==> src/rtl/fic_apb_pkg.sv <==
// fic_apb_pkg: shared types and constants for the FIC_0 APB slot multiplexer
package fic_apb_pkg;
  typedef enum logic [1:0] {IDLE, SSETUP, SACCESS, RESP} state_t;
  localparam int APB_DW = 32;
  localparam logic [APB_DW-1:0] ERR_RDATA_DEF = 32'hDEAD_BEEF;
  function automatic int idx_w(input int n);
    return n > 1 ? $clog2(n) : 1;
  endfunction
endpackage

==> src/rtl/apb_timeout_cnt.sv <==
// apb_timeout_cnt: counts ACCESS cycles and flags the last one allowed before abort
module apb_timeout_cnt #(
  parameter int TIMEOUT_CYCLES = 256
) (
  input  logic clk,
  input  logic rst_n,
  input  logic load,
  input  logic en,
  output logic expired
);
  localparam int CW = TIMEOUT_CYCLES > 0 ? $clog2(TIMEOUT_CYCLES + 1) : 1;
  localparam logic [CW-1:0] LAST = CW'(TIMEOUT_CYCLES > 0 ? TIMEOUT_CYCLES - 1 : 0);
  logic [CW-1:0] cnt;
  always_ff @(posedge clk or negedge rst_n)
    if (!rst_n) cnt <= '0;
    else cnt <= load ? '0 : en ? cnt + 1'b1 : cnt;
  assign expired = TIMEOUT_CYCLES != 0 && cnt == LAST;
endmodule

==> src/rtl/fic_apb_slot_mux.sv <==
// fic_apb_slot_mux: decodes the FIC_0 APB window onto NUM_SLOTS re-timed fabric slaves
module fic_apb_slot_mux
  import fic_apb_pkg::*;
#(
  parameter int                NUM_SLOTS      = 4,
  parameter int                SLOT_AW        = 12,
  parameter logic [31:0]       BASE_ADDR      = 32'h5000_0000,
  parameter int                TIMEOUT_CYCLES = 256,
  parameter logic [APB_DW-1:0] ERR_RDATA      = ERR_RDATA_DEF,
  localparam int               IDX_W          = idx_w(NUM_SLOTS)
) (
  input  logic                        FIC_0_CLK,
  input  logic                        FAB_RESET_N,
  input  logic [31:0]                 PADDR,
  input  logic                        PSEL,
  input  logic                        PENABLE,
  input  logic                        PWRITE,
  input  logic [APB_DW-1:0]           PWDATA,
  output logic [APB_DW-1:0]           PRDATA,
  output logic                        PREADY,
  output logic                        PSLVERR,
  output logic [NUM_SLOTS-1:0]        S_PSEL,
  output logic [SLOT_AW-1:0]          S_PADDR,
  output logic                        S_PENABLE,
  output logic                        S_PWRITE,
  output logic [APB_DW-1:0]           S_PWDATA,
  input  logic [APB_DW*NUM_SLOTS-1:0] S_PRDATA,
  input  logic [NUM_SLOTS-1:0]        S_PREADY,
  input  logic [NUM_SLOTS-1:0]        S_PSLVERR,
  input  logic                        CLR_STATUS,
  output logic                        TIMEOUT_IRQ,
  output logic [IDX_W-1:0]            ERR_SLOT
);
  localparam int HI = SLOT_AW + IDX_W;
  state_t state, next;
  logic [IDX_W-1:0] slot, dec_slot;
  logic [APB_DW-1:0] rdata_q;
  logic hit, setup, rdy, expired, timeout, err_q;
  assign dec_slot = PADDR[SLOT_AW +: IDX_W];
  assign hit      = PADDR[31:HI] == BASE_ADDR[31:HI] && 32'(dec_slot) < NUM_SLOTS;
  assign setup    = PSEL & ~PENABLE;
  assign rdy      = S_PREADY[slot];
  assign timeout  = state == SACCESS && !rdy && expired;
  always_comb begin
    next = state == IDLE    ? (setup ? (hit ? SSETUP : RESP) : IDLE)
         : state == SSETUP  ? SACCESS
         : state == SACCESS ? (rdy || expired ? RESP : SACCESS)
         : IDLE;
  end
  always_ff @(posedge FIC_0_CLK or negedge FAB_RESET_N)
    if (!FAB_RESET_N) state <= IDLE;
    else state <= next;
  // rdata defaults to ERR_RDATA at setup so misses and timeouts need no extra load
  always_ff @(posedge FIC_0_CLK or negedge FAB_RESET_N)
    if (!FAB_RESET_N) begin
      slot        <= '0;
      S_PADDR     <= '0;
      S_PWDATA    <= '0;
      S_PWRITE    <= 1'b0;
      rdata_q     <= '0;
      err_q       <= 1'b0;
      TIMEOUT_IRQ <= 1'b0;
      ERR_SLOT    <= '0;
    end else begin
      if (state == IDLE && setup) begin
        slot     <= dec_slot;
        S_PADDR  <= PADDR[SLOT_AW-1:0];
        S_PWDATA <= PWDATA;
        S_PWRITE <= PWRITE;
        rdata_q  <= ERR_RDATA;
        err_q    <= ~hit;
      end
      if (state == SACCESS && rdy) begin
        rdata_q <= S_PWRITE ? '0 : S_PRDATA[APB_DW*slot +: APB_DW];
        err_q   <= S_PSLVERR[slot];
      end else if (timeout) begin
        rdata_q <= ERR_RDATA;
        err_q   <= 1'b1;
      end
      TIMEOUT_IRQ <= timeout | (TIMEOUT_IRQ & ~CLR_STATUS);
      if (timeout) ERR_SLOT <= slot;
    end
  apb_timeout_cnt #(.TIMEOUT_CYCLES(TIMEOUT_CYCLES)) u_cnt (
    .clk(FIC_0_CLK), .rst_n(FAB_RESET_N),
    .load(state == SSETUP), .en(state == SACCESS), .expired(expired)
  );
  assign S_PSEL    = state == SSETUP || state == SACCESS ? NUM_SLOTS'(1) << slot : '0;
  assign S_PENABLE = state == SACCESS;
  assign PREADY    = state == RESP;
  assign PRDATA    = PREADY ? rdata_q : '0;
  assign PSLVERR   = PREADY & err_q;
endmodule
==> config.mk <==
export PLATFORM = asap7
export DESIGN_NAME = fic_apb_slot_mux
export DESIGN_NICKNAME = d
export VERILOG_FILES = /design/src/rtl/fic_apb_pkg.sv /design/src/rtl/apb_timeout_cnt.sv /design/src/rtl/fic_apb_slot_mux.sv
export SDC_FILE = /design/constraint.sdc
export NUM_CORES = 1
export LEC_CHECK = 0
export ABC_AREA = 0
export BUFFER_PORTS_ARGS = -buffer_cell BUFx2_ASAP7_75t_R
export CAP_MARGIN = 5
export CORE_MARGIN = 1
export CORE_UTILIZATION = 45
export CORNER = TC
export CTS_CLUSTER_DIAMETER = 8
export DETAILED_ROUTE_END_ITERATION = 10
export PLACE_DENSITY = 0.79
export SYNTH_ARGS = -nofsm -noshare
export SYNTH_HDL_FRONTEND = slang
export SYNTH_SLANG_ARGS = --single-unit
==> constraint.sdc <==
# times in ps, capacitances in fF
create_clock -name FIC_0_CLK -period 280 [get_ports FIC_0_CLK]
set_input_delay 42 -clock FIC_0_CLK [delete_from_list [all_inputs] [get_ports FIC_0_CLK]]
set_output_delay 42 -clock FIC_0_CLK [all_outputs]
set_load 5 [all_outputs]
; Word level (Yosys, flattened, before mapping)
; Index checks and enable logic that the tools add are counted.
[totals]
regBits = 94
[classes]
n_addsub = 1
magnitude_cmp = 1
n_eq_ne = 5
n_shift = 2
mux = 21
bitwise = 7
reduce_logical = 10
[op_table]
columns = op, n
row1 = 32-bit two-way mux, 5
row2 = 128-bit by 8-bit variable part select with 32-bit output, 1
row3 = "18-bit by 17-bit == test with 1-bit output, second input constant", 1
row4 = 9-bit two-way mux, 2
row5 = 2-bit two-way mux, 5
row6 = "9-bit by 1-bit adder with 9-bit output, second input constant", 1
row7 = "9-bit by 8-bit == test with 1-bit output, second input constant", 1
row8 = 1-bit two-way mux, 6
row9 = 1-bit binary-select mux with 2-bit select, 2
row10 = "2-bit == test, second input constant", 2
row11 = 1-bit logical AND, 4
row12 = 4-bit two-way mux, 1
row13 = "1-bit by 2-bit left shift with 4-bit output, first input constant", 1
row14 = 1-bit bitwise AND, 3
row15 = "2-bit by 3-bit less-than comparator with 1-bit output, second input constant", 1
row16 = 1-bit inverter, 3
row17 = 3-bit nonzero test, 1
row18 = "2-bit by 1-bit == test with 1-bit output, second input constant", 1
row19 = 2-bit zero test, 1
row20 = 1-bit logical OR, 2
row21 = 2-bit nonzero test, 1
row22 = 1-bit zero test, 1
row23 = 1-bit OR, 1

; Longest topological paths before layout
; Gate-level depths: netlist of the first run.
[depth]
depth_word = 7
mapped_depth = 8
ltp_nobuf = 5

; Hierarchy
; Synthesis of the first run repeated with hierarchy kept, for this count alone.
[unflattened]
hier_cells = 667
area_unflattened_um2 = 83.762
[by_module_without_submodules]
columns = module, instances, cells_each, area_each_um2
row1 = fic_apb_slot_mux, 1, 626, 77.070
row2 = apb_timeout_cnt, 1, 41, 6.692

; Worst setup path before layout of the first run
; No wires, ideal clock.
[synth_path]
kind = register to register
start = reg u_cnt.cnt[0]
end = reg err_q
setup_time_ps = 27.8
arrival_time_ps = 285.5
path_slack_ps = -33.3
stages_incl_launch_ff = 6
n_path_buf = 0
cell_sequence = DFFASRHQNx1 -> OR4x1 -> OR4x1 -> OR5x1 -> OA211x2 -> AOI22x1
[synth_via]
elab_chain_len = 4
word_cells_on_any_way = 5
classes_between = eq/ne (1) / mux (2) / reduce/logical (2)
[synth_rtl]
columns = item, line_no
row1 = from (decl), apb_timeout_cnt.sv:13  ; logic [CW-1:0] cnt;
row2 = from (signal assigned), apb_timeout_cnt.sv:16  ; else cnt <= load ? '0 : en ? cnt + 1'b1 : cnt;
row3 = 9-bit by 8-bit == test with 1-bit output (*), apb_timeout_cnt.sv:17  ; assign expired = TIMEOUT_CYCLES != 0 && cnt == LAST;
row4 = 1-bit logical AND (*), fic_apb_slot_mux.sv:43  ; assign timeout = state == SACCESS && !rdy && expired;
row5 = 1-bit two-way mux, fic_apb_slot_mux.sv:76  ; end else if (timeout) begin
row6 = 1-bit two-way mux, fic_apb_slot_mux.sv:73  ; if (state == SACCESS && rdy) begin
row7 = to (signal assigned), fic_apb_slot_mux.sv:71  ; err_q <= ~hit;
row8 = to (signal assigned), fic_apb_slot_mux.sv:75  ; err_q <= S_PSLVERR[slot];
row9 = to (decl), fic_apb_slot_mux.sv:38  ; logic hit, setup, rdy, expired, timeout, err_q;
; Mark *: on every way between the ends. The rest lies on a longest branch, timed or not.
; A chain may end at the register's enable or synchronous reset.

; Worst setup path in the final report of the first run
[layout_path]
start = reg state[1]
end = out PRDATA[20]
[layout_via]
elab_chain_len = 2
[layout_rtl]
columns = item, line_no
row1 = from (decl), fic_apb_slot_mux.sv:35  ; state_t state, next;
row2 = from (signal assigned), fic_apb_slot_mux.sv:52  ; else state <= next;
row3 = 2-bit == test, fic_apb_slot_mux.sv:89  ; assign PREADY = state == RESP;
row4 = 32-bit two-way mux, fic_apb_slot_mux.sv:90  ; assign PRDATA = PREADY ? rdata_q : '0;
row5 = to (decl), fic_apb_slot_mux.sv:19  ; output logic [APB_DW-1:0] PRDATA,
; No other way between the ends.

==> reports/metrics.json, run 1 <==
{
  "synth-adder-area-share_pct": 0,
  "total_switching_power_mw": 1.200,
  "rows": 50,
  "io_pins": 293,
  "clock_latency_ps": 69,
  "power.static_leakage_nw": 104.6,
  "cts_max_level": 3,
  "finalWirelength_mm": 2.368,
  "diodes": 0,
  "area_growth_pct": 47.35,
  "max_cap_viol_count": 0,
  "globalplace.congestion": 0.5778,
  "portion_of_the_post_synthesis_area_used_by_sequential_elements_pct": 42.01,
  "end_kind": "output pin",
  "chipWidth_um": 15.73,
  "combinational_family_with_the_most_area_after_synthesis": "compound AO/OA/AOI/OAI gates",
  "die_h_um": 15.73,
  "largest_net_degree_at_the_start_of_global_routing": 95,
  "worst-slew-pin-transition_ps": 185.7,
  "drcViolationCount": 0,
  "path_clk_slew_ps": 33,
  "power.share.combinational_pct": 65.0,
  "p_total_mw": 2.794,
  "synth_compound_area_share_pct": 25.66,
  "postSynthRegisterBits": 94,
  "worst_ep_required_time_ps": 238,
  "ys_warn_count": 1,
  "synth_simple_gate_area_share_pct": 23.24,
  "cts_made_buffers": 9,
  "worstHoldPathCells": 3,
  "totalNegativeSetupSlack_ps": -1357,
  "dr.pass1.iters": 4,
  "unrepaired_setup_endpoints_after_global_routing": "true",
  "synth.lib_cells_used.distinct": 25,
  "initial_utilization_pct": 45.99,
  "numPlacedInstances": 1147,
  "ir_drop_mv": 5.503,
  "finalHoldViolations": 0,
  "rr_worst_depth": 9,
  "max_freq_mhz": 3176,
  "worst-path-max-fanout": 7,
  "vias_per_cell": 6.373,
  "fillers": 1006,
  "all_layer_global_routing_usage_pct": 11.46,
  "drt_first_iter_violations": 181,
  "switching_share_of_power_pct": 42.94,
  "crit_path_arrival_time_ps": 273,
  "hold_crit_class": "in2reg",
  "setup.worst_path.start_class": "flip-flop",
  "cts_tree": "built",
  "worstHoldStart": "PWDATA[15]",
  "postSynthAreaPerCell_um2": 0.1249,
  "first_pass_grt_wire_length_mm": 3.645,
  "setup_slack_ps": -34.88,
  "placement.cell_area_um2": 113.2,
  "criticalPathCategory": "reg2out",
  "final_cell_area_um2": 125.0,
  "skew_ps": 5.373,
  "power.sequential.fraction_pct": 26.1,
  "violations_in_the_final_reports": "negative setup slack",
  "timing.final.max_slew_violations": 0,
  "synthCells": 679,
  "dp_worst_setup_slack_ps": -10.29,
  "detailroute.via_count": 7794,
  "cts_buffer_depth": 2,
  "crit_path_from": "state[1]",
  "routed_length_per_placed_instance_um": 1.936,
  "syn_area_um2": 84.83,
  "first_global_vias": 7384,
  "cts_num_sinks": 94,
  "design.die.area_um2": 247.4,
  "finish.net_count": 1324,
  "finalSetupViolations": 63,
  "detailedPlacementHpwl_mm": 1.741,
  "clk_root_buffer_cell": "BUFx4_ASAP7_75t_R",
  "clock_power_share_pct": 8.9,
  "buffers_added_on_ports": 292,
  "worst_case_headroom_to_the_max_slew_limit_pct": 41.95,
  "layout_min_cycle_time_ps": 314.9,
  "overflow": 0,
  "multi_input_area_um2": 42.97,
  "fin_cells": 1223,
  "result_of_the_run": "finished, violations left",
  "final.period_utilization_pct": 112.5,
  "core_region_area_um2": 184.4,
  "cellInternalPower_mw": 1.594,
  "postRouteAntennaNets": 0,
  "reg2reg_from": "state[1]",
  "ff_latch_area_um2": 35.63,
  "post_route_cells_drive_above_1_share_pct": 54.41,
  "synth-xor-area-share_pct": 0.1891,
  "power_per_standard_cell_area_nw_per_um2": 22360,
  "hold_slack_ps": 3.262,
  "finalCoreUtilization_pct": 67.77
}
cells in the mapped netlist:
cell type | instances | area [um^2]
OA21x2_ASAP7_75t_R | 3 | 0.3062
XNOR2x2_ASAP7_75t_R | 1 | 0.1604
NOR2x1_ASAP7_75t_R | 37 | 3.237
OR2x2_ASAP7_75t_R | 27 | 2.362
OAI21x1_ASAP7_75t_R | 1 | 0.1166
AO32x1_ASAP7_75t_R | 9 | 1.050
AND4x1_ASAP7_75t_R | 2 | 0.2041
TIEHIx1_ASAP7_75t_R | 1 | 0.04374
NOR3x1_ASAP7_75t_R | 1 | 0.1604
OR4x1_ASAP7_75t_R | 7 | 0.7144
OR5x1_ASAP7_75t_R | 2 | 0.2333
OR3x1_ASAP7_75t_R | 6 | 0.5249
NAND2x1_ASAP7_75t_R | 8 | 0.6998
AOI22x1_ASAP7_75t_R | 1 | 0.1458
OR4x2_ASAP7_75t_R | 1 | 0.1166
INVx1_ASAP7_75t_R | 83 | 3.630
BUFx2_ASAP7_75t_R | 44 | 3.208
AND2x2_ASAP7_75t_R | 121 | 10.59
INVx2_ASAP7_75t_R | 1 | 0.05832
AOI21x1_ASAP7_75t_R | 24 | 2.799
AND3x1_ASAP7_75t_R | 10 | 0.8748
OA211x2_ASAP7_75t_R | 31 | 3.616
AO21x1_ASAP7_75t_R | 157 | 13.73
BUFx3_ASAP7_75t_R | 7 | 0.6124
DFFASRHQNx1_ASAP7_75t_R | 94 | 35.63
area by class of cell:
class                           count  share of cell area [%]
Clock buffer                        9                  0.7349
Sequential cell                    94                   28.51
Clock inverter                      7                   1.201
Timing Repair Buffer              386                   26.51
Inverter                           84                   3.044
Tap cell                          100                   2.333
Multi-Input combinational cell    449                   34.38
Tie cell                           94                   3.289
flip-flops by register name (all words and copies together), names as in the netlist, 2 cells and up:
name       flops
u_cnt.cnt      9
rdata_q       32
ERR_SLOT       2
S_PWDATA      32
state          2
slot           2
S_PADDR       12
placed cells by master, fill, tap and decap left out, drive strengths merged:
master / synthesis / layout
BUF: 51 / 395
AO21: 157 / 157
AND2: 121 / 121
DFFASRHQN: 94 / 94
TIEHI: 1 / 94
INV: 84 / 88
NOR2: 37 / 37
OA211: 31 / 31
OR2: 27 / 27
AOI21: 24 / 24
AND3: 10 / 10
AO32: 9 / 9
OR4: 8 / 8
NAND2: 8 / 8
OR3: 6 / 6
OA21: 3 / 3
CKINVDC: 0 / 3
AND4: 2 / 2
OR5: 2 / 2
NOR3: 1 / 1
XNOR2: 1 / 1
OAI21: 1 / 1
AOI22: 1 / 1
logic make-up (layout without fill, tap and decap cells):
| group | Yosys count | count (layout) |
|---|---|---|
| flops | 94 | 94 |
| other cells | 1 | 94 |
| compound gates | 226 | 226 |
| simple gates | 222 | 222 |
| buf+inv | 135 | 486 |
| xor+xnor | 1 | 1 |
critical path, cell delays in order, from the launching register on:
cell                     delay (ps)
DFFASRHQNx1_ASAP7_75t_R          75
BUFx3_ASAP7_75t_R                29
OR2x6_ASAP7_75t_R                35
BUFx6f_ASAP7_75t_R               25
NOR2x1_ASAP7_75t_R               10
BUFx3_ASAP7_75t_R                25
metal layers:
metal / global-route usage (%) / vias up / share of wire (%) / wire, um
M7: 0 / - / 0 / 0
M3: 22.70 / 610 / 48 / 1142
M4: 5.205 / 194 / 13 / 301
M5: 5.509 / 0 / 7.8 / 185
M1: - / 3006 / - / -
M2: 23.07 / 3984 / 31 / 740
M6: 0 / 0 / 0 / 0
power by group through the flow:
stage	sequential [mW]	clock (mW)	combinational [mW]
after detailed placement	0.736	0	1.59
after floorplan	0.718	0	1.26
final	0.730	0.248	1.82
after global placement	0.732	0	1.58
after global routing	0.739	0.262	1.89
after CTS	0.724	0.250	1.75
timing repair:
item / 4_1_cts / 5_1_grt
gates resized for setup: 100 / 35
hold endpoints to repair: 33 / 35
hold buffers: 2 / 35
setup buffers: 12 / 2
cloned: 5 / 4
setup endpoints to repair: 75 / 75
pin swaps: 5 / 3
path summary, 6_finish.rpt:
kind / end / slack [ps]
max in group asynchronous: S_PADDR[6] / 200
min reg2reg: S_PWDATA[9] / 68
max: PRDATA[20] / -35
min in group asynchronous: rdata_q[15] / 16
min: S_PWDATA[15] / 3
max reg2reg: rdata_q[27] / -9
No activity file was read; power rests on OpenSTA's default activity.
==> inputs of run 2 (changes only) <==
Settings changed: CORE_ASPECT_RATIO from default to 1.2.
==> reports/metrics.json, run 2 (synthesis results as in run 1) <==
{
  "result_of_the_run": {"value": "finished, violations left", "change": "unchanged"},
  "violations_in_the_final_reports": {"value": "negative setup slack", "change": "unchanged"},
  "critical_path.reg2reg.endpoint": {"value": "rdata_q[28]", "change": "was rdata_q[27]"},
  "critical-path-max-stage-delay": {"value": 73, "unit": "ps", "change": "was 75 ps"},
  "cts_made_buffers": {"value": 9, "change": "unchanged"},
  "setup_slack": {"value": -40.59, "unit": "ps", "change": "was -34.88 ps"},
  "first_global_vias": {"value": 6960, "change": "was 7384"},
  "end_kind": {"value": "output pin", "change": "unchanged"},
  "max_cap_viol_count": {"value": 0, "change": "unchanged"},
  "dr.pass1.iters": {"value": 4, "change": "unchanged"},
  "drcViolationCount": {"value": 0, "change": "unchanged"},
  "overflow": {"value": 0, "change": "unchanged"},
  "worst-path-max-fanout": {"value": 8, "change": "was 7"},
  "critical-path-top-cell-by-count": {"value": "BUFx3_ASAP7_75t_R", "change": "unchanged"},
  "finalWirelength": {"value": 2.265, "unit": "mm", "change": "was 2.368 mm"},
  "area_growth": {"value": 46.06, "unit": "%", "change": "was 47.35%"},
  "drt_first_iter_violations": {"value": 168, "change": "was 181"},
  "reg2reg_from": {"value": "slot[1]", "change": "was state[1]"},
  "crit_path_top_delay_cell": {"value": "DFFASRHQNx1_ASAP7_75t_R", "change": "unchanged"},
  "design.die.area": {"value": 247.6, "unit": "um^2", "change": "was 247.4 um^2"},
  "io_pins": {"value": 293, "change": "unchanged"},
  "skew": {"value": 5.351, "unit": "ps", "change": "was 5.373 ps"},
  "vias_per_cell": {"value": 6.262, "change": "was 6.373"},
  "all_layer_global_routing_usage": {"value": 10.54, "unit": "%", "change": "was 11.46%"},
  "timing.final.max_slew_violations": {"value": 0, "change": "unchanged"},
  "worst_case_headroom_to_the_max_slew_limit": {"value": 59.59, "unit": "%", "change": "was 41.95%"},
  "clock_latency": {"value": 67, "unit": "ps", "change": "was 69 ps"},
  "crit_path_arrival_time": {"value": 279, "unit": "ps", "change": "was 273 ps"},
  "power_per_standard_cell_area": {"value": 22550, "unit": "nW/um^2", "change": "was 22360 nW/um^2"},
  "largest_net_degree_at_the_start_of_global_routing": {"value": 75, "change": "was 95"},
  "wl_m3": {"value": 1.045, "unit": "mm", "change": "was 1.142 mm"},
  "finalCoreUtilization": {"value": 66.89, "unit": "%", "change": "was 67.77%"},
  "rr_worst_depth": {"value": 9, "change": "unchanged"},
  "buffers_added_on_ports": {"value": 292, "change": "unchanged"},
  "initial_utilization": {"value": 45.79, "unit": "%", "change": "was 45.99%"},
  "p_total": {"value": 2.794, "unit": "mW", "change": "about the same"},
  "crit_chain": {"value": "BUFx3 -> OR2x6 -> BUFx12f -> NOR2x1 -> BUFx3", "change": "was BUFx3 -> OR2x6 -> BUFx6f -> NOR2x1 -> BUFx3"},
  "criticalPathCategory": {"value": "reg2out", "change": "unchanged"},
  "max_freq": {"value": 3119, "unit": "MHz", "change": "was 3176 MHz"},
  "hold_crit_class": {"value": "in2async", "change": "was in2reg"},
  "worst-slew-pin-transition": {"value": 129.3, "unit": "ps", "change": "was 185.7 ps"},
  "diodes": {"value": 0, "change": "unchanged"},
  "chipWidth": {"value": 14.53, "unit": "um", "change": "was 15.73 um"},
  "placement.cell_area": {"value": 112.9, "unit": "um^2", "change": "was 113.2 um^2"},
  "totalNegativeSetupSlack": {"value": -1298, "unit": "ps", "change": "was -1357 ps"},
  "layout_min_cycle_time": {"value": 320.6, "unit": "ps", "change": "was 314.9 ps"},
  "m4_length": {"value": 378, "unit": "um", "change": "was 301 um"},
  "cts_buffer_depth": {"value": 2, "change": "unchanged"},
  "layout_top_registers": {"value": "S_PWDATA (32), rdata_q (32), S_PADDR (12)", "change": "unchanged"},
  "cts_tree": {"value": "built", "change": "unchanged"},
  "hold_slack": {"value": 3.890, "unit": "ps", "change": "was 3.262 ps"},
  "post_route_cells_drive_above_1_share": {"value": 54.00, "unit": "%", "change": "was 54.41%"},
  "worst_ep_required_time": {"value": 238, "unit": "ps", "change": "about the same"},
  "fillers": {"value": 953, "change": "was 1006"},
  "cts_num_sinks": {"value": 94, "change": "unchanged"},
  "fin_cells": {"value": 1197, "change": "was 1223"},
  "rows": {"value": 55, "change": "was 50"},
  "die_h": {"value": 17.04, "unit": "um", "change": "was 15.73 um"},
  "r2r_setup_slack": {"value": -3, "unit": "ps", "change": "was -9 ps"},
  "clk_root_buffer_cell": {"value": "BUFx4_ASAP7_75t_R", "change": "unchanged"},
  "ir_drop": {"value": 6.646, "unit": "mV", "change": "was 5.503 mV"},
  "most-common-layout-cells": {"value": "256 x BUFx2_ASAP7_75t_R, 157 x AO21x1_ASAP7_75t_R, 121 x AND2x2_ASAP7_75t_R, 94 x DFFASRHQNx1_ASAP7_75t_R, 94 x TIEHIx1_ASAP7_75t_R", "change": "was 289 x BUFx2_ASAP7_75t_R, 157 x AO21x1_ASAP7_75t_R, 121 x AND2x2_ASAP7_75t_R, 94 x DFFASRHQNx1_ASAP7_75t_R, 94 x TIEHIx1_ASAP7_75t_R"},
  "finalHoldViolations": {"value": 0, "change": "unchanged"},
  "finish.net_count": {"value": 1288, "change": "was 1324"},
  "wl_m2": {"value": 730, "unit": "um", "change": "was 740 um"},
  "numPlacedInstances": {"value": 1151, "change": "was 1147"},
  "finalSetupViolations": {"value": 44, "change": "was 63"},
  "unrepaired_setup_endpoints_after_global_routing": {"value": "true", "change": "unchanged"},
  "first_pass_grt_wire_length": {"value": 3.377, "unit": "mm", "change": "was 3.645 mm"},
  "power.static_leakage": {"value": 105.0, "unit": "nW", "change": "was 104.6 nW"},
  "critical-path-top-delay-family": {"value": "buffers and inverters", "change": "unchanged"},
  "layout_commonest_cell": {"value": "BUFx2_ASAP7_75t_R", "change": "unchanged"},
  "dp_worst_setup_slack": {"value": -1.147, "unit": "ps", "change": "was -10.29 ps"},
  "detailroute.via_count": {"value": 7496, "change": "was 7794"},
  "routed_length_per_placed_instance": {"value": 1.892, "unit": "um", "change": "was 1.936 um"},
  "final.period_utilization": {"value": 114.5, "unit": "%", "change": "was 112.5%"},
  "number_of_buffer_and_inverter_instances_along_the_worst_setup_path": {"value": 3, "change": "unchanged"},
  "globalplace.congestion": {"value": 0.5738, "change": "was 0.5778"},
  "setup.worst_path.start_class": {"value": "flip-flop", "change": "unchanged"},
  "cts_max_level": {"value": 3, "change": "unchanged"},
  "final_cell_area": {"value": 123.9, "unit": "um^2", "change": "was 125.0 um^2"},
  "detailedPlacementHpwl": {"value": 1.666, "unit": "mm", "change": "was 1.741 mm"},
  "path_clk_slew": {"value": 31, "unit": "ps", "change": "was 33 ps"},
  "core_region_area": {"value": 185.2, "unit": "um^2", "change": "was 184.4 um^2"},
  "postRouteAntennaNets": {"value": 0, "change": "unchanged"}
}
[run 2: worst max-delay path by stage]
stage	from	to	depth (start not counted)
floorplan	u_cnt.cnt[0]	err_q	5
global placement	u_cnt.cnt[3]	err_q	5
detailed placement	u_cnt.cnt[2]	ERR_SLOT[0]	6
CTS	state[1]	S_PSEL[1]	5
global route	state[1]	PRDATA[2]	5
finish	state[1]	PRDATA[2]	5
[run 2: worst min-delay path, stage by stage]
cell	delay, ps
BUFx2_ASAP7_75t_R	14
BUFx3_ASAP7_75t_R	18
BUFx10_ASAP7_75t_R	33
[run 2: layout make-up]
type                    count  area (um^2)  share of cell area (%)
well taps                 110        3.208                   2.589
flip-flops and latches     94        35.63                   28.76
repair buffers            350        31.38                   25.32
multi-input cells         449        43.67                   35.24
inverters                  84        3.776                   3.048
tie cells                  94        4.112                   3.318
clock buffers               9       0.9185                  0.7413
clock inverters             7        1.210                  0.9767
[run 2: power breakdown]
part | total (mW) | internal, mW | switching, mW
Sequential | 0.735 | 0.618 | 0.116
Combinational | 1.83 | 0.913 | 0.915
Clock | 0.231 | 0.0761 | 0.155
[run 2: what timing repair did]
item	CTS	global route
setup buffers	8	10
hold buffers	3	1
setup endpoints to repair	42	68
hold endpoints to repair	21	1
pin swaps	7	10
gates resized for setup	84	82
cloned	3	6
[run 2: routing by layer]
metal	vias up	GRT usage (%)	share of wire (%)
M2	3785	22.69	32
M1	2934	-	-
M7	-	0	0.18
M5	4	3.240	4.6
M4	128	6.602	17
M6	4	0	0.044
M3	641	19.67	46
